File: config.mk
export PLATFORM = asap7
export DESIGN_NAME = layer_sequencer
export DESIGN_NICKNAME = d
export VERILOG_FILES = /design/src/rtl/nn_ctrl_pkg.sv /design/src/rtl/layer_watchdog.sv /design/src/rtl/layer_sequencer.sv
export SDC_FILE = /design/constraint.sdc
export NUM_CORES = 1
export LEC_CHECK = 0
export BUFFER_PORTS_ARGS = -buffer_cell BUFx3_ASAP7_75t_R
export CORE_ASPECT_RATIO = 2
export CORE_MARGIN = 1
export CORE_UTILIZATION = 58
export CORNER = BC
export CTS_CLUSTER_DIAMETER = 5
export CTS_CLUSTER_SIZE = 14
export DETAILED_ROUTE_END_ITERATION = 8
export GPL_ROUTABILITY_DRIVEN = 0
export PLACE_DENSITY = 0.8
export SETUP_SLACK_MARGIN = 5.0
export SYNTH_ARGS = -nofsm -noshare
export SYNTH_HDL_FRONTEND = slang
export SYNTH_SLANG_ARGS = --single-unit
File: constraint.sdc
# times in ps, capacitances in fF
create_clock -name clk -period 320 [get_ports clk]
set_clock_uncertainty 20 [all_clocks]
set_input_delay 80 -clock clk [delete_from_list [all_inputs] [get_ports clk]]
set_output_delay 80 -clock clk [all_outputs]
set_load 5 [all_outputs]
File: src/rtl/nn_ctrl_pkg.sv
// nn_ctrl_pkg: sequencer state encoding and default network dimensions shared by the NN control blocks
package nn_ctrl_pkg;
    typedef enum logic [2:0] {
        LS_IDLE,
        LS_LAUNCH,
        LS_WAIT,
        LS_ADVANCE,
        LS_HOLD,
        LS_DONE,
        LS_ERROR
    } ls_state_e;
    localparam int NN_NUM_LAYERS = 3;
    localparam int NN_LAYER_W    = 2;
    localparam int NN_TIMEOUT_W  = 16;
endpackage

File: src/rtl/layer_watchdog.sv
// layer_watchdog: saturating per-layer wait counter with an expiry compare (limit 0 never expires)
module layer_watchdog
    import nn_ctrl_pkg::*;
#(
    parameter int TIMEOUT_W = NN_TIMEOUT_W
) (
    input  logic                 clk,
    input  logic                 reset,
    input  logic                 clr_i,
    input  logic                 en_i,
    input  logic [TIMEOUT_W-1:0] limit_i,
    output logic                 expired_o
);
    logic [TIMEOUT_W-1:0] cnt_q, cnt_d, inc;
    // Expiry looks at the post-increment value so the limit counts WAIT cycles exactly
    assign inc       = &cnt_q ? cnt_q : cnt_q + 1'b1;
    assign cnt_d     = clr_i ? '0 : en_i ? inc : cnt_q;
    assign expired_o = en_i && (limit_i != '0) && (inc == limit_i);
    always_ff @(posedge clk) begin
        cnt_q <= reset ? '0 : cnt_d;
    end
endmodule

File: src/rtl/layer_sequencer.sv
// layer_sequencer: walks the network layer by layer, launching the RAM/MAC controller under a per-layer watchdog
module layer_sequencer
    import nn_ctrl_pkg::*;
#(
    parameter int NUM_LAYERS = NN_NUM_LAYERS,
    parameter int LAYER_W    = NN_LAYER_W,
    parameter int TIMEOUT_W  = NN_TIMEOUT_W
) (
    input  logic                 clk,
    input  logic                 reset,
    input  logic                 start,
    input  logic                 abort,
    input  logic                 step_mode,
    input  logic                 step,
    input  logic                 continuous,
    input  logic [TIMEOUT_W-1:0] timeout_limit,
    input  logic                 layer_done,
    output logic                 ram_start,
    output logic [LAYER_W-1:0]   layer,
    output logic                 layer_sel,
    output logic                 busy,
    output logic                 net_done,
    output logic                 timeout_err
);
    localparam logic [LAYER_W-1:0] LAST = LAYER_W'(NUM_LAYERS - 1);
    ls_state_e          state_q, state_d;
    logic [LAYER_W-1:0] layer_q, layer_d;
    logic               err_q, err_d;
    logic               wd_expired;

    layer_watchdog #(.TIMEOUT_W(TIMEOUT_W)) u_wd (
        .clk       (clk),
        .reset     (reset),
        .clr_i     (state_q == LS_LAUNCH),
        .en_i      (state_q == LS_WAIT && !layer_done),
        .limit_i   (timeout_limit),
        .expired_o (wd_expired)
    );

    always_ff @(posedge clk) begin
        if (reset) begin
            state_q <= LS_IDLE;
            layer_q <= '0;
            err_q   <= 1'b0;
        end else begin
            state_q <= state_d;
            layer_q <= layer_d;
            err_q   <= err_d;
        end
    end

    always_comb begin
        state_d = state_q;
        layer_d = layer_q;
        err_d   = err_q;
        if (abort) begin
            state_d = LS_IDLE;
            layer_d = '0;
        end else begin
            case (state_q)
                LS_IDLE: begin
                    layer_d = '0;
                    state_d = start ? LS_LAUNCH : LS_IDLE;
                end
                LS_LAUNCH: state_d = LS_WAIT;
                LS_WAIT: begin
                    state_d = layer_done ? LS_ADVANCE : wd_expired ? LS_ERROR : LS_WAIT;
                    err_d   = err_q || (!layer_done && wd_expired);
                end
                LS_ADVANCE: begin
                    layer_d = (layer_q == LAST) ? '0 : layer_q + 1'b1;
                    state_d = (layer_q == LAST) ? LS_DONE : step_mode ? LS_HOLD : LS_LAUNCH;
                end
                LS_HOLD: state_d = step ? LS_LAUNCH : LS_HOLD;
                LS_DONE: state_d = continuous ? LS_LAUNCH : LS_IDLE;
                LS_ERROR: if (start) begin
                    err_d   = 1'b0;
                    layer_d = '0;
                    state_d = LS_LAUNCH;
                end
                default: state_d = LS_IDLE;
            endcase
        end
    end

    always_comb begin
        ram_start   = state_q == LS_LAUNCH;
        net_done    = state_q == LS_DONE;
        busy        = !(state_q == LS_IDLE || state_q == LS_ERROR);
        timeout_err = err_q;
        layer       = layer_q;
        layer_sel   = layer_q != LAST;
    end
endmodule

==> run metrics, run 1 <==
WL M2=183 um; Die Wd=6.81 um; mapped cell area=26.9 um2; WL/cell=1.93 um; Post-CTS Setup Inserts=0; Netlist cell types=31; DR pass1 iterations=3; Rows=35; Syn. warnings=1; cell taking the most area after synthesis=DFFHQNx1; Final period util=89.2%; syn_area_per_cell=0.118 um2; largest net degree at the start of global routing=15; Slew @ Worst Pin=76.5 ps; worst reg-to-reg setup slack=34 ps; max frequency=3.50 GHz; Worst Path Max Fanout=12; startpoint types=flop; Yosys top cell area share=23.9%; CTS H-tree lvls=1; Worst-path clk slew=30 ps; Hold Path Stages=1; Slowest-stage cell, CP=OR4x2; layout cell share with drive strength beyond 1=34.9%; hold_sp=u_wd.cnt_q[15]; Slew HR=76.1%; Core Area=44.9 um2; most frequent cells after synthesis=28 x INVx1, 22 x DFFHQNx1, 18 x NAND2x1, 17 x AND3x1; CTS root buffer=BUFx2; CTS tree=built; most numerous cell in the Yosys netlist=INVx1; clock sink count=22; Crit path arrival time=294 ps; vias in the first global route=2129; Final Net Count=286; M4 Wirelength=59 um; Syn Nets=251; Final Max Tran Viols=0; CTS resizes=0; synth top area cells=DFFHQNx1 24%, NAND2x1 5.9%, AND3x1 5.5%, OA211x2 5.2%, INVx1 4.6%; Antenna Nets Post-Route=0; final instance area=31.7 um2; CTS buffer count=3; Total Routing Usage GR=10.1%; Skew-Pair Late Insertion Delay=36 ps; VDD IR max=2250 uV; crit-path cells=OR4x2 > OR3x2 > OA21x2 > XNOR2x1 > OR5x1 > NOR3x1 > AO31x2; Initial Utilization=59.8%; top-level I/O count=31; Max Root-Sink Buffers=2; PortBufs=30; setup TNS=0 ps; Setup CP Type=flop to flop; Leak Pwr=20.4 nW; worst endpoint required time=329 ps; Post-Route Utilization=70.6%; Min-Delay Endpoint=u_wd.cnt_q[15]; top_reg_cell synth=DFFHQNx1; placed cell area=31.4 um2; Final Non-Filler Cells=331; WL final=638 um; Mapped Cells=227; R2R depth=7; # diodes=0; worst hold path type=flop to flop; DRC violation count after routing=0; maxcap violations=0; RSZ-0062 raised after global routing=false; gr ovfl total=0; post-DP HPWL=530 um; area grow syn2layout=18.0%; fraction of registers with async set/reset=0%; vias per cell=6.81; vias=2254; CP Capture Type=flop; DR WL M3=370 um; die height=11.6 um; P per Cell Area=6040 nW/um2; hold buffer count at cts=0; final hold viol count=0; final hold slack=25.5 ps; DIE AREA=79.2 um2; outcome=finished, final reports clean; Final Setup Violations=0; reg2reg start=u_wd.cnt_q[2]; first-pass GRT wire length=995 um; drt first-iter violations=48; #FFs+latches synth=22; largest stage delay on the critical path=57 ps; Tmin final=286 ps; sequential element share of the synthesized area=23.9%; dpl cells=327; R2R Path End=timeout_err
how the worst max path moves through the flow:
stage	slack (ps)	depth (start not counted)	to	startpoint
after global placement	37	7	timeout_err	u_wd.cnt_q[6]
after global routing	27	7	timeout_err	u_wd.cnt_q[6]
final	34	7	timeout_err	u_wd.cnt_q[2]
after CTS	39	7	timeout_err	u_wd.cnt_q[2]
after detailed placement	36	7	timeout_err	u_wd.cnt_q[4]
after floorplan	49	8	timeout_err	u_wd.cnt_q[0]
cells by family after synthesis:
group	count (synthesis)	synth area share [%]
AO/OA/AOI/OAI	58	25.7
XOR/XNOR	10	6.08
buffers and inverters	36	7.81
flip-flops	22	23.9
AND/OR/NAND/NOR	101	36.6
cells in the final DEF, fill, tap and decap left out, types with 3 or more instances in the layout:
master | Yosys | layout
OR4x1 | 11 | 11
AO32x1 | 7 | 7
AND2x2 | 8 | 8
AND3x1 | 17 | 17
AOI21x1 | 6 | 6
OA21x2 | 8 | 8
XOR2x2 | 6 | 6
INVx1 | 28 | 28
OA211x2 | 12 | 12
NOR2x1 | 9 | 9
OR3x1 | 12 | 12
OR5x1 | 7 | 7
BUFx2 | 4 | 3
AO21x1 | 9 | 9
OR2x2 | 6 | 6
NAND2x1 | 18 | 18
OAI21x1 | 9 | 9
AND4x1 | 5 | 5
BUFx3 | 0 | 38
NOR3x1 | 4 | 4
DFFHQNx1 | 22 | 22
power by group:
| group | total [mW] | internal, mW | leakage [nW] | switching, mW |
|---|---|---|---|---|
| sequential | 0.105 | 0.104 | 3.63 | 0.00104 |
| clock | 0.0540 | 0.0203 | 0.217 | 0.0337 |
| combinational | 0.0326 | 0.0171 | 16.6 | 0.0155 |
through the flow:
step                setup slack (ps)  power (mW)
floorplan                       48.5       0.127
global placement                36.9       0.141
detailed placement              35.5       0.141
CTS                             38.6       0.192
global route                    27.1       0.196
finish                          34.4       0.192
sequential cells by signal (all words and copies together) (netlist names):
| signal | count |
|---|---|
| u_wd.cnt_q | 16 |
| state_q | 3 |
| layer | 2 |
| timeout_err | 1 |
layer usage:
layer  share of wire [%]  vias up  global-route usage, %
M6                     0        0                      0
M5                   3.8        0                   3.19
M2                    29     1205                   17.6
M7                     0        -                      0
M3                    58      137                   24.5
M4                   9.2       21                   2.35
M1                     -      891                      -
final cells by class:
type | count | area (um2)
Timing Repair Buffer | 38 | 3.32
Multi-Input combinational cell | 169 | 18.4
Fill cell | 259 | 13.2
Sequential cell | 22 | 6.42
Tap cell | 70 | 2.04
Inverter | 28 | 1.22
Clock buffer | 4 | 0.335
worst max-delay path, delay by kind of cell, from the launching register on:
family                    cells  cell delay [ps]
and+or+nand+nor               4              143
DFF                           1               56
AOI/OAI and AO/OA             2               40
xor gates and xnor gates      1               14
No activity file was read; power rests on OpenSTA's default activity.
==> run 2: changes to the inputs <==
--- a/config.mk
+++ b/config.mk
@@ -6,9 +6,11 @@
 export NUM_CORES = 1
 export LEC_CHECK = 0
 export BUFFER_PORTS_ARGS = -buffer_cell BUFx3_ASAP7_75t_R
+export CELL_PAD_IN_SITES_DETAIL_PLACEMENT = 1
+export CELL_PAD_IN_SITES_GLOBAL_PLACEMENT = 1
 export CORE_ASPECT_RATIO = 2
 export CORE_MARGIN = 1
-export CORE_UTILIZATION = 58
+export CORE_UTILIZATION = 45
 export CORNER = BC
 export CTS_CLUSTER_DIAMETER = 5
 export CTS_CLUSTER_SIZE = 14
==> run metrics, run 2 (synthesized netlist as in run 1, its figures left out) <==
WL final=649 um (+1.7%); post-DP HPWL=532 um (+0.38%); worst hold path type=flop to flop; pre-CTS setup slack=33.7 ps (-1.79 ps); Tmin final=285 ps (-0.937 ps); Switching Fraction=25.4% (-0.85 points); first-pass GRT wire length=1.05 mm (+5.6%); setup TNS=0 ps (unchanged); Worst-path clk slew=20 ps (-10 ps); vias per cell=6.69 (-1.8%); CTS resizes=0 (unchanged); maxcap violations=0 (unchanged); Post-Route Utilization=54.2% (-16 points); most common library cell in the layout ignoring fill and taps=BUFx3; die height=12.9 um (+11%); CTS buffer count=3 (unchanged); Skew-Pair Late Insertion Delay=41 ps (+4 ps); Initial Utilization=46.1% (-14 points); gr ovfl total=0 (unchanged); layout cell share with drive strength beyond 1=33.6% (-1.3 points); setup ws final=35.4 ps (+0.937 ps); top-level I/O count=31 (unchanged); RSZ-0062 raised after global routing=false; hold buffer count at cts=0 (unchanged); DIE AREA=96.5 um2 (+22%); Die Wd=7.46 um (+9.6%); CTS root buffer=BUFx4; Max Root-Sink Buffers=2 (unchanged); Total Routing Usage GR=8.38% (-1.7 points); Slew HR=76.7% (+0.57 points); Final Power=193 uW (+0.56%); Net Switching=48.8 uW (-2.7%); Hold Path Stages=1 (unchanged); # diodes=0 (unchanged); max reg flops=16 (unchanged); Rows=40 (+14%); Leak Pwr=19.8 nW (-3.0%); outcome=finished, final reports clean; vias=2248 (-0.27%); Crit path arrival time=299 ps (+5 ps); Seq pwr share=54.5% (-0.3 points); drt first-iter violations=45 (-6.3%); Comb pwr share=16.8% (-0.2 points); Core Area=58.3 um2 (+30%); clock sink count=22 (unchanged); Clock power frac=28.7% (+0.5 points); CTS tree=built; max frequency=3.51 GHz (+0.33%); Biggest register=u_wd.cnt_q; VDD IR max=2800 uV (+24%); vias in the first global route=2225 (+4.5%); DR pass1 iterations=4 (+1); final hold viol count=0 (unchanged); Antenna Nets Post-Route=0 (unchanged); worst endpoint required time=334 ps (+5 ps); area grow syn2layout=17.6%; R2R depth=7 (unchanged); CP Capture Type=flop; DRC violation count after routing=0 (unchanged); # fillers=461 (+78%); P per Cell Area=6090 nW/um2 (+0.84%); Final Max Tran Viols=0 (unchanged); largest net degree at the start of global routing=15 (unchanged); startpoint types=flop; Final Net Count=282 (-1.4%); most frequent cells in the layout=34 x BUFx3, 28 x INVx1, 22 x DFFHQNx1; internal power=144 uW (+1.7%); WL/cell=1.93 um (+0.21%); Slew @ Worst Pin=74.6 ps (-1.83 ps); Final Setup Violations=0 (unchanged); PortBufs=30 (unchanged); Worst Path Max Fanout=9 (-3); CTS H-tree lvls=1 (unchanged); Final period util=88.9% (-0.29 points); Setup CP Type=flop to flop; Post-CTS Setup Inserts=0 (unchanged)
run 2: cell types whose count changed in the layout (fill, tap and decap cells not counted), sizes merged:
cell  before  now
BUF       42   37
run 2: worst paths after layout:
check            startpoint              to  slack, ps
max           u_wd.cnt_q[6]     timeout_err         35
max reg2reg   u_wd.cnt_q[6]     timeout_err         35
min reg2reg  u_wd.cnt_q[15]  u_wd.cnt_q[15]         24
min          u_wd.cnt_q[15]  u_wd.cnt_q[15]         24
run 2: through the flow:
stage | hold slack (ps) | instances | instance area [um2]
after floorplan | 21.0 | 227 | 26.9
after global placement | 24.4 | 333 | 31.3
after detailed placement | 24.2 | 333 | 31.3
after CTS | 24.5 | 336 | 31.6
after global routing | 25.5 | 336 | 31.6
final | 24.2 | 336 | 31.6
run 2: metal layers:
metal	GRT usage [%]	part of all wire, %	wire length (um)	vias up
M7	0	0	0	-
M6	0	0	0	0
M5	1.95	2.0	13	0
M4	1.42	6.5	42	19
M3	19.2	54	353	99
M2	17.7	37	240	1248
M1	-	-	-	882
run 2: critical path: stages (launching register included):
cell and delay, ps:
DFFHQNx1 50, OR4x1 57, NOR2x1 30, AO32x1 29, XOR2x2 20, OR5x1 35
NOR3x1 16, AO31x2 19
run 2: power groups by stage:
stage               registers (mW)  logic [mW]  clock network, mW
floorplan                    0.109      0.0182                  0
global placement             0.109      0.0322                  0
detailed placement           0.109      0.0324                  0
CTS                          0.105      0.0325             0.0558
global route                 0.105      0.0337             0.0583
finish                       0.105      0.0323             0.0553
run 2: final cells by class:
class                           count  area (um2)  share of cell area, %
Multi-Input combinational cell    169        18.4                   58.1
Sequential cell                    22        6.42                   20.3
Timing Repair Buffer               34        2.97                   9.41
Tap cell                           80        2.33                   7.38
Inverter                           28        1.22                   3.87
Clock buffer                        3       0.306                  0.969
==> run 3: changes to the inputs <==
--- a/config.mk
+++ b/config.mk
@@ -16,6 +16,7 @@
 export CTS_CLUSTER_SIZE = 14
 export DETAILED_ROUTE_END_ITERATION = 8
 export GPL_ROUTABILITY_DRIVEN = 0
+export MAX_ROUTING_LAYER = M5
 export PLACE_DENSITY = 0.8
 export SETUP_SLACK_MARGIN = 5.0
 export SYNTH_ARGS = -nofsm -noshare
==> run metrics, run 3 (synthesized netlist as in run 1, its figures left out) <==
outcome=finished, final reports clean; Final period util=88.6% (-0.37 points); Final Max Tran Viols=0 (unchanged); DIE AREA=96.5 um2 (unchanged); vias in the first global route=2251 (+1.2%); post-DP HPWL=518 um (-2.6%); CTS resizes=0 (unchanged); DR pass1 iterations=2 (-2); Hold Path Stages=1 (unchanged); Total Routing Usage GR=10.7% (+2.3 points); max reg flops=16 (unchanged); critical path capture point=timeout_err; Die Wd=7.46 um (unchanged); layout cell share with drive strength beyond 1=33.6% (unchanged); CTS root buffer=BUFx4; most frequent cells in the layout=34 x BUFx3, 28 x INVx1, 22 x DFFHQNx1; Biggest register=u_wd.cnt_q; Post-CTS Setup Inserts=0 (unchanged); Worst-path clk slew=18 ps (about the same); CTS tree=built; WL/cell=1.92 um (-0.77%); Initial Utilization=46.1% (unchanged); Tmin final=283 ps (-1.17 ps); vias per cell=6.76 (+1.1%); Leak Pwr=19.8 nW (unchanged); Slew @ Worst Pin=74.1 ps (-0.553 ps); Core Area=58.3 um2 (unchanged); VDD IR max=3620 uV (+29%); hold buffer count at cts=0 (unchanged); top-level I/O count=31 (unchanged); Skew-Pair Late Insertion Delay=40 ps (about the same); CP Capture Type=flop; Rows=40 (unchanged); final instance area=31.6 um2 (unchanged); worst hold path type=flop to flop; max frequency=3.53 GHz (+0.41%); WL M2=241 um (+0.42%); CP startpoint=u_wd.cnt_q[6]; R2R depth=7 (unchanged); CTS buffer count=3 (unchanged); placed cell area=31.3 um2 (unchanged); final hold viol count=0 (unchanged); CTS H-tree lvls=1 (unchanged); reg2reg start=u_wd.cnt_q[6]; PortBufs=30 (unchanged); DRC violation count after routing=0 (unchanged); # diodes=0 (unchanged); M4 Wirelength=45 um (+7.1%); Max Root-Sink Buffers=2 (unchanged); drt first-iter violations=55 (+22%); clock sink count=22 (unchanged); most common library cell in the layout ignoring fill and taps=BUFx3; setup TNS=0 ps (unchanged); Slew HR=76.8% (+0.17 points); gr ovfl total=0 (unchanged); largest net degree at the start of global routing=15 (unchanged); maxcap violations=0 (unchanged); area grow syn2layout=17.6% (unchanged); P per Cell Area=6090 nW/um2 (about the same); vias=2272 (+1.1%); first-pass GRT wire length=1.05 mm (-0.57%); worst endpoint required time=334 ps (about the same); Final Net Count=282 (unchanged); die height=12.9 um (unchanged); Crit path arrival time=297 ps (-2 ps); startpoint types=flop; WL final=644 um (-0.77%); DR WL M3=342 um (-3.1%); RSZ-0062 raised after global routing=false; R2R Path End=timeout_err; Worst Path Max Fanout=9 (unchanged); Antenna Nets Post-Route=0 (unchanged); Final Setup Violations=0 (unchanged); Setup CP Type=flop to flop; worst reg-to-reg setup slack=37 ps (about the same)
## run 3: cell counts in the layout (fill, tap and decap cells not counted)
No cell type changed its count.
## run 3: area by class of cell
type / count / area [um2]
Tap cell: 80 / 2.33
Inverter: 28 / 1.22
Timing Repair Buffer: 34 / 2.97
Clock buffer: 3 / 0.306
Fill cell: 448 / 26.7
Multi-Input combinational cell: 169 / 18.4
Sequential cell: 22 / 6.42
## run 3: metal layers
metal  global-route usage, %  up-vias  part of all wire, %
M1                         -      883                    -
M2                      17.4     1239                   37
M3                      19.1      133                   53
M4                      1.30       17                  7.0
M5                      1.70        0                  2.2
M6                         -        0                    0
M7                         -        -                    0
## run 3: critical path, cell delays in order (launching register included)
cell	delay [ps]
DFFHQNx1	50
OR4x1	57
NOR2x1	29
AO32x1	28
XOR2x2	20
OR5x1	35
NOR3x1	16
AO31x2	18
## run 3: worst min-delay path by stage
| stage | start | endpoint |
|---|---|---|
| finish | u_wd.cnt_q[15] | u_wd.cnt_q[15] |
| global route | u_wd.cnt_q[15] | u_wd.cnt_q[15] |
| CTS | u_wd.cnt_q[15] | u_wd.cnt_q[15] |
| detailed placement | u_wd.cnt_q[15] | u_wd.cnt_q[15] |
| global placement | u_wd.cnt_q[15] | u_wd.cnt_q[15] |
| floorplan | u_wd.cnt_q[15] | u_wd.cnt_q[15] |
## run 3: report_power, final
| part | internal [mW] | switching (mW) | leakage [nW] |
|---|---|---|---|
| Sequential | 0.104 | 0.00106 | 3.63 |
| Clock | 0.0228 | 0.0322 | 0.228 |
| Combinational | 0.0171 | 0.0154 | 16.0 |
## run 3: stage by stage
step,utilization (%),hold WS [ps],std cells,power (mW),setup slack (ps)
detailed placement,53.7,23.9,333,0.141,34.7
global placement,53.7,24.4,333,0.141,37.6
floorplan,-,21.0,227,0.127,48.5
global route,54.2,25.4,336,0.197,31.6
CTS,54.2,24.5,336,0.193,39.2
finish,54.2,24.2,336,0.192,36.5
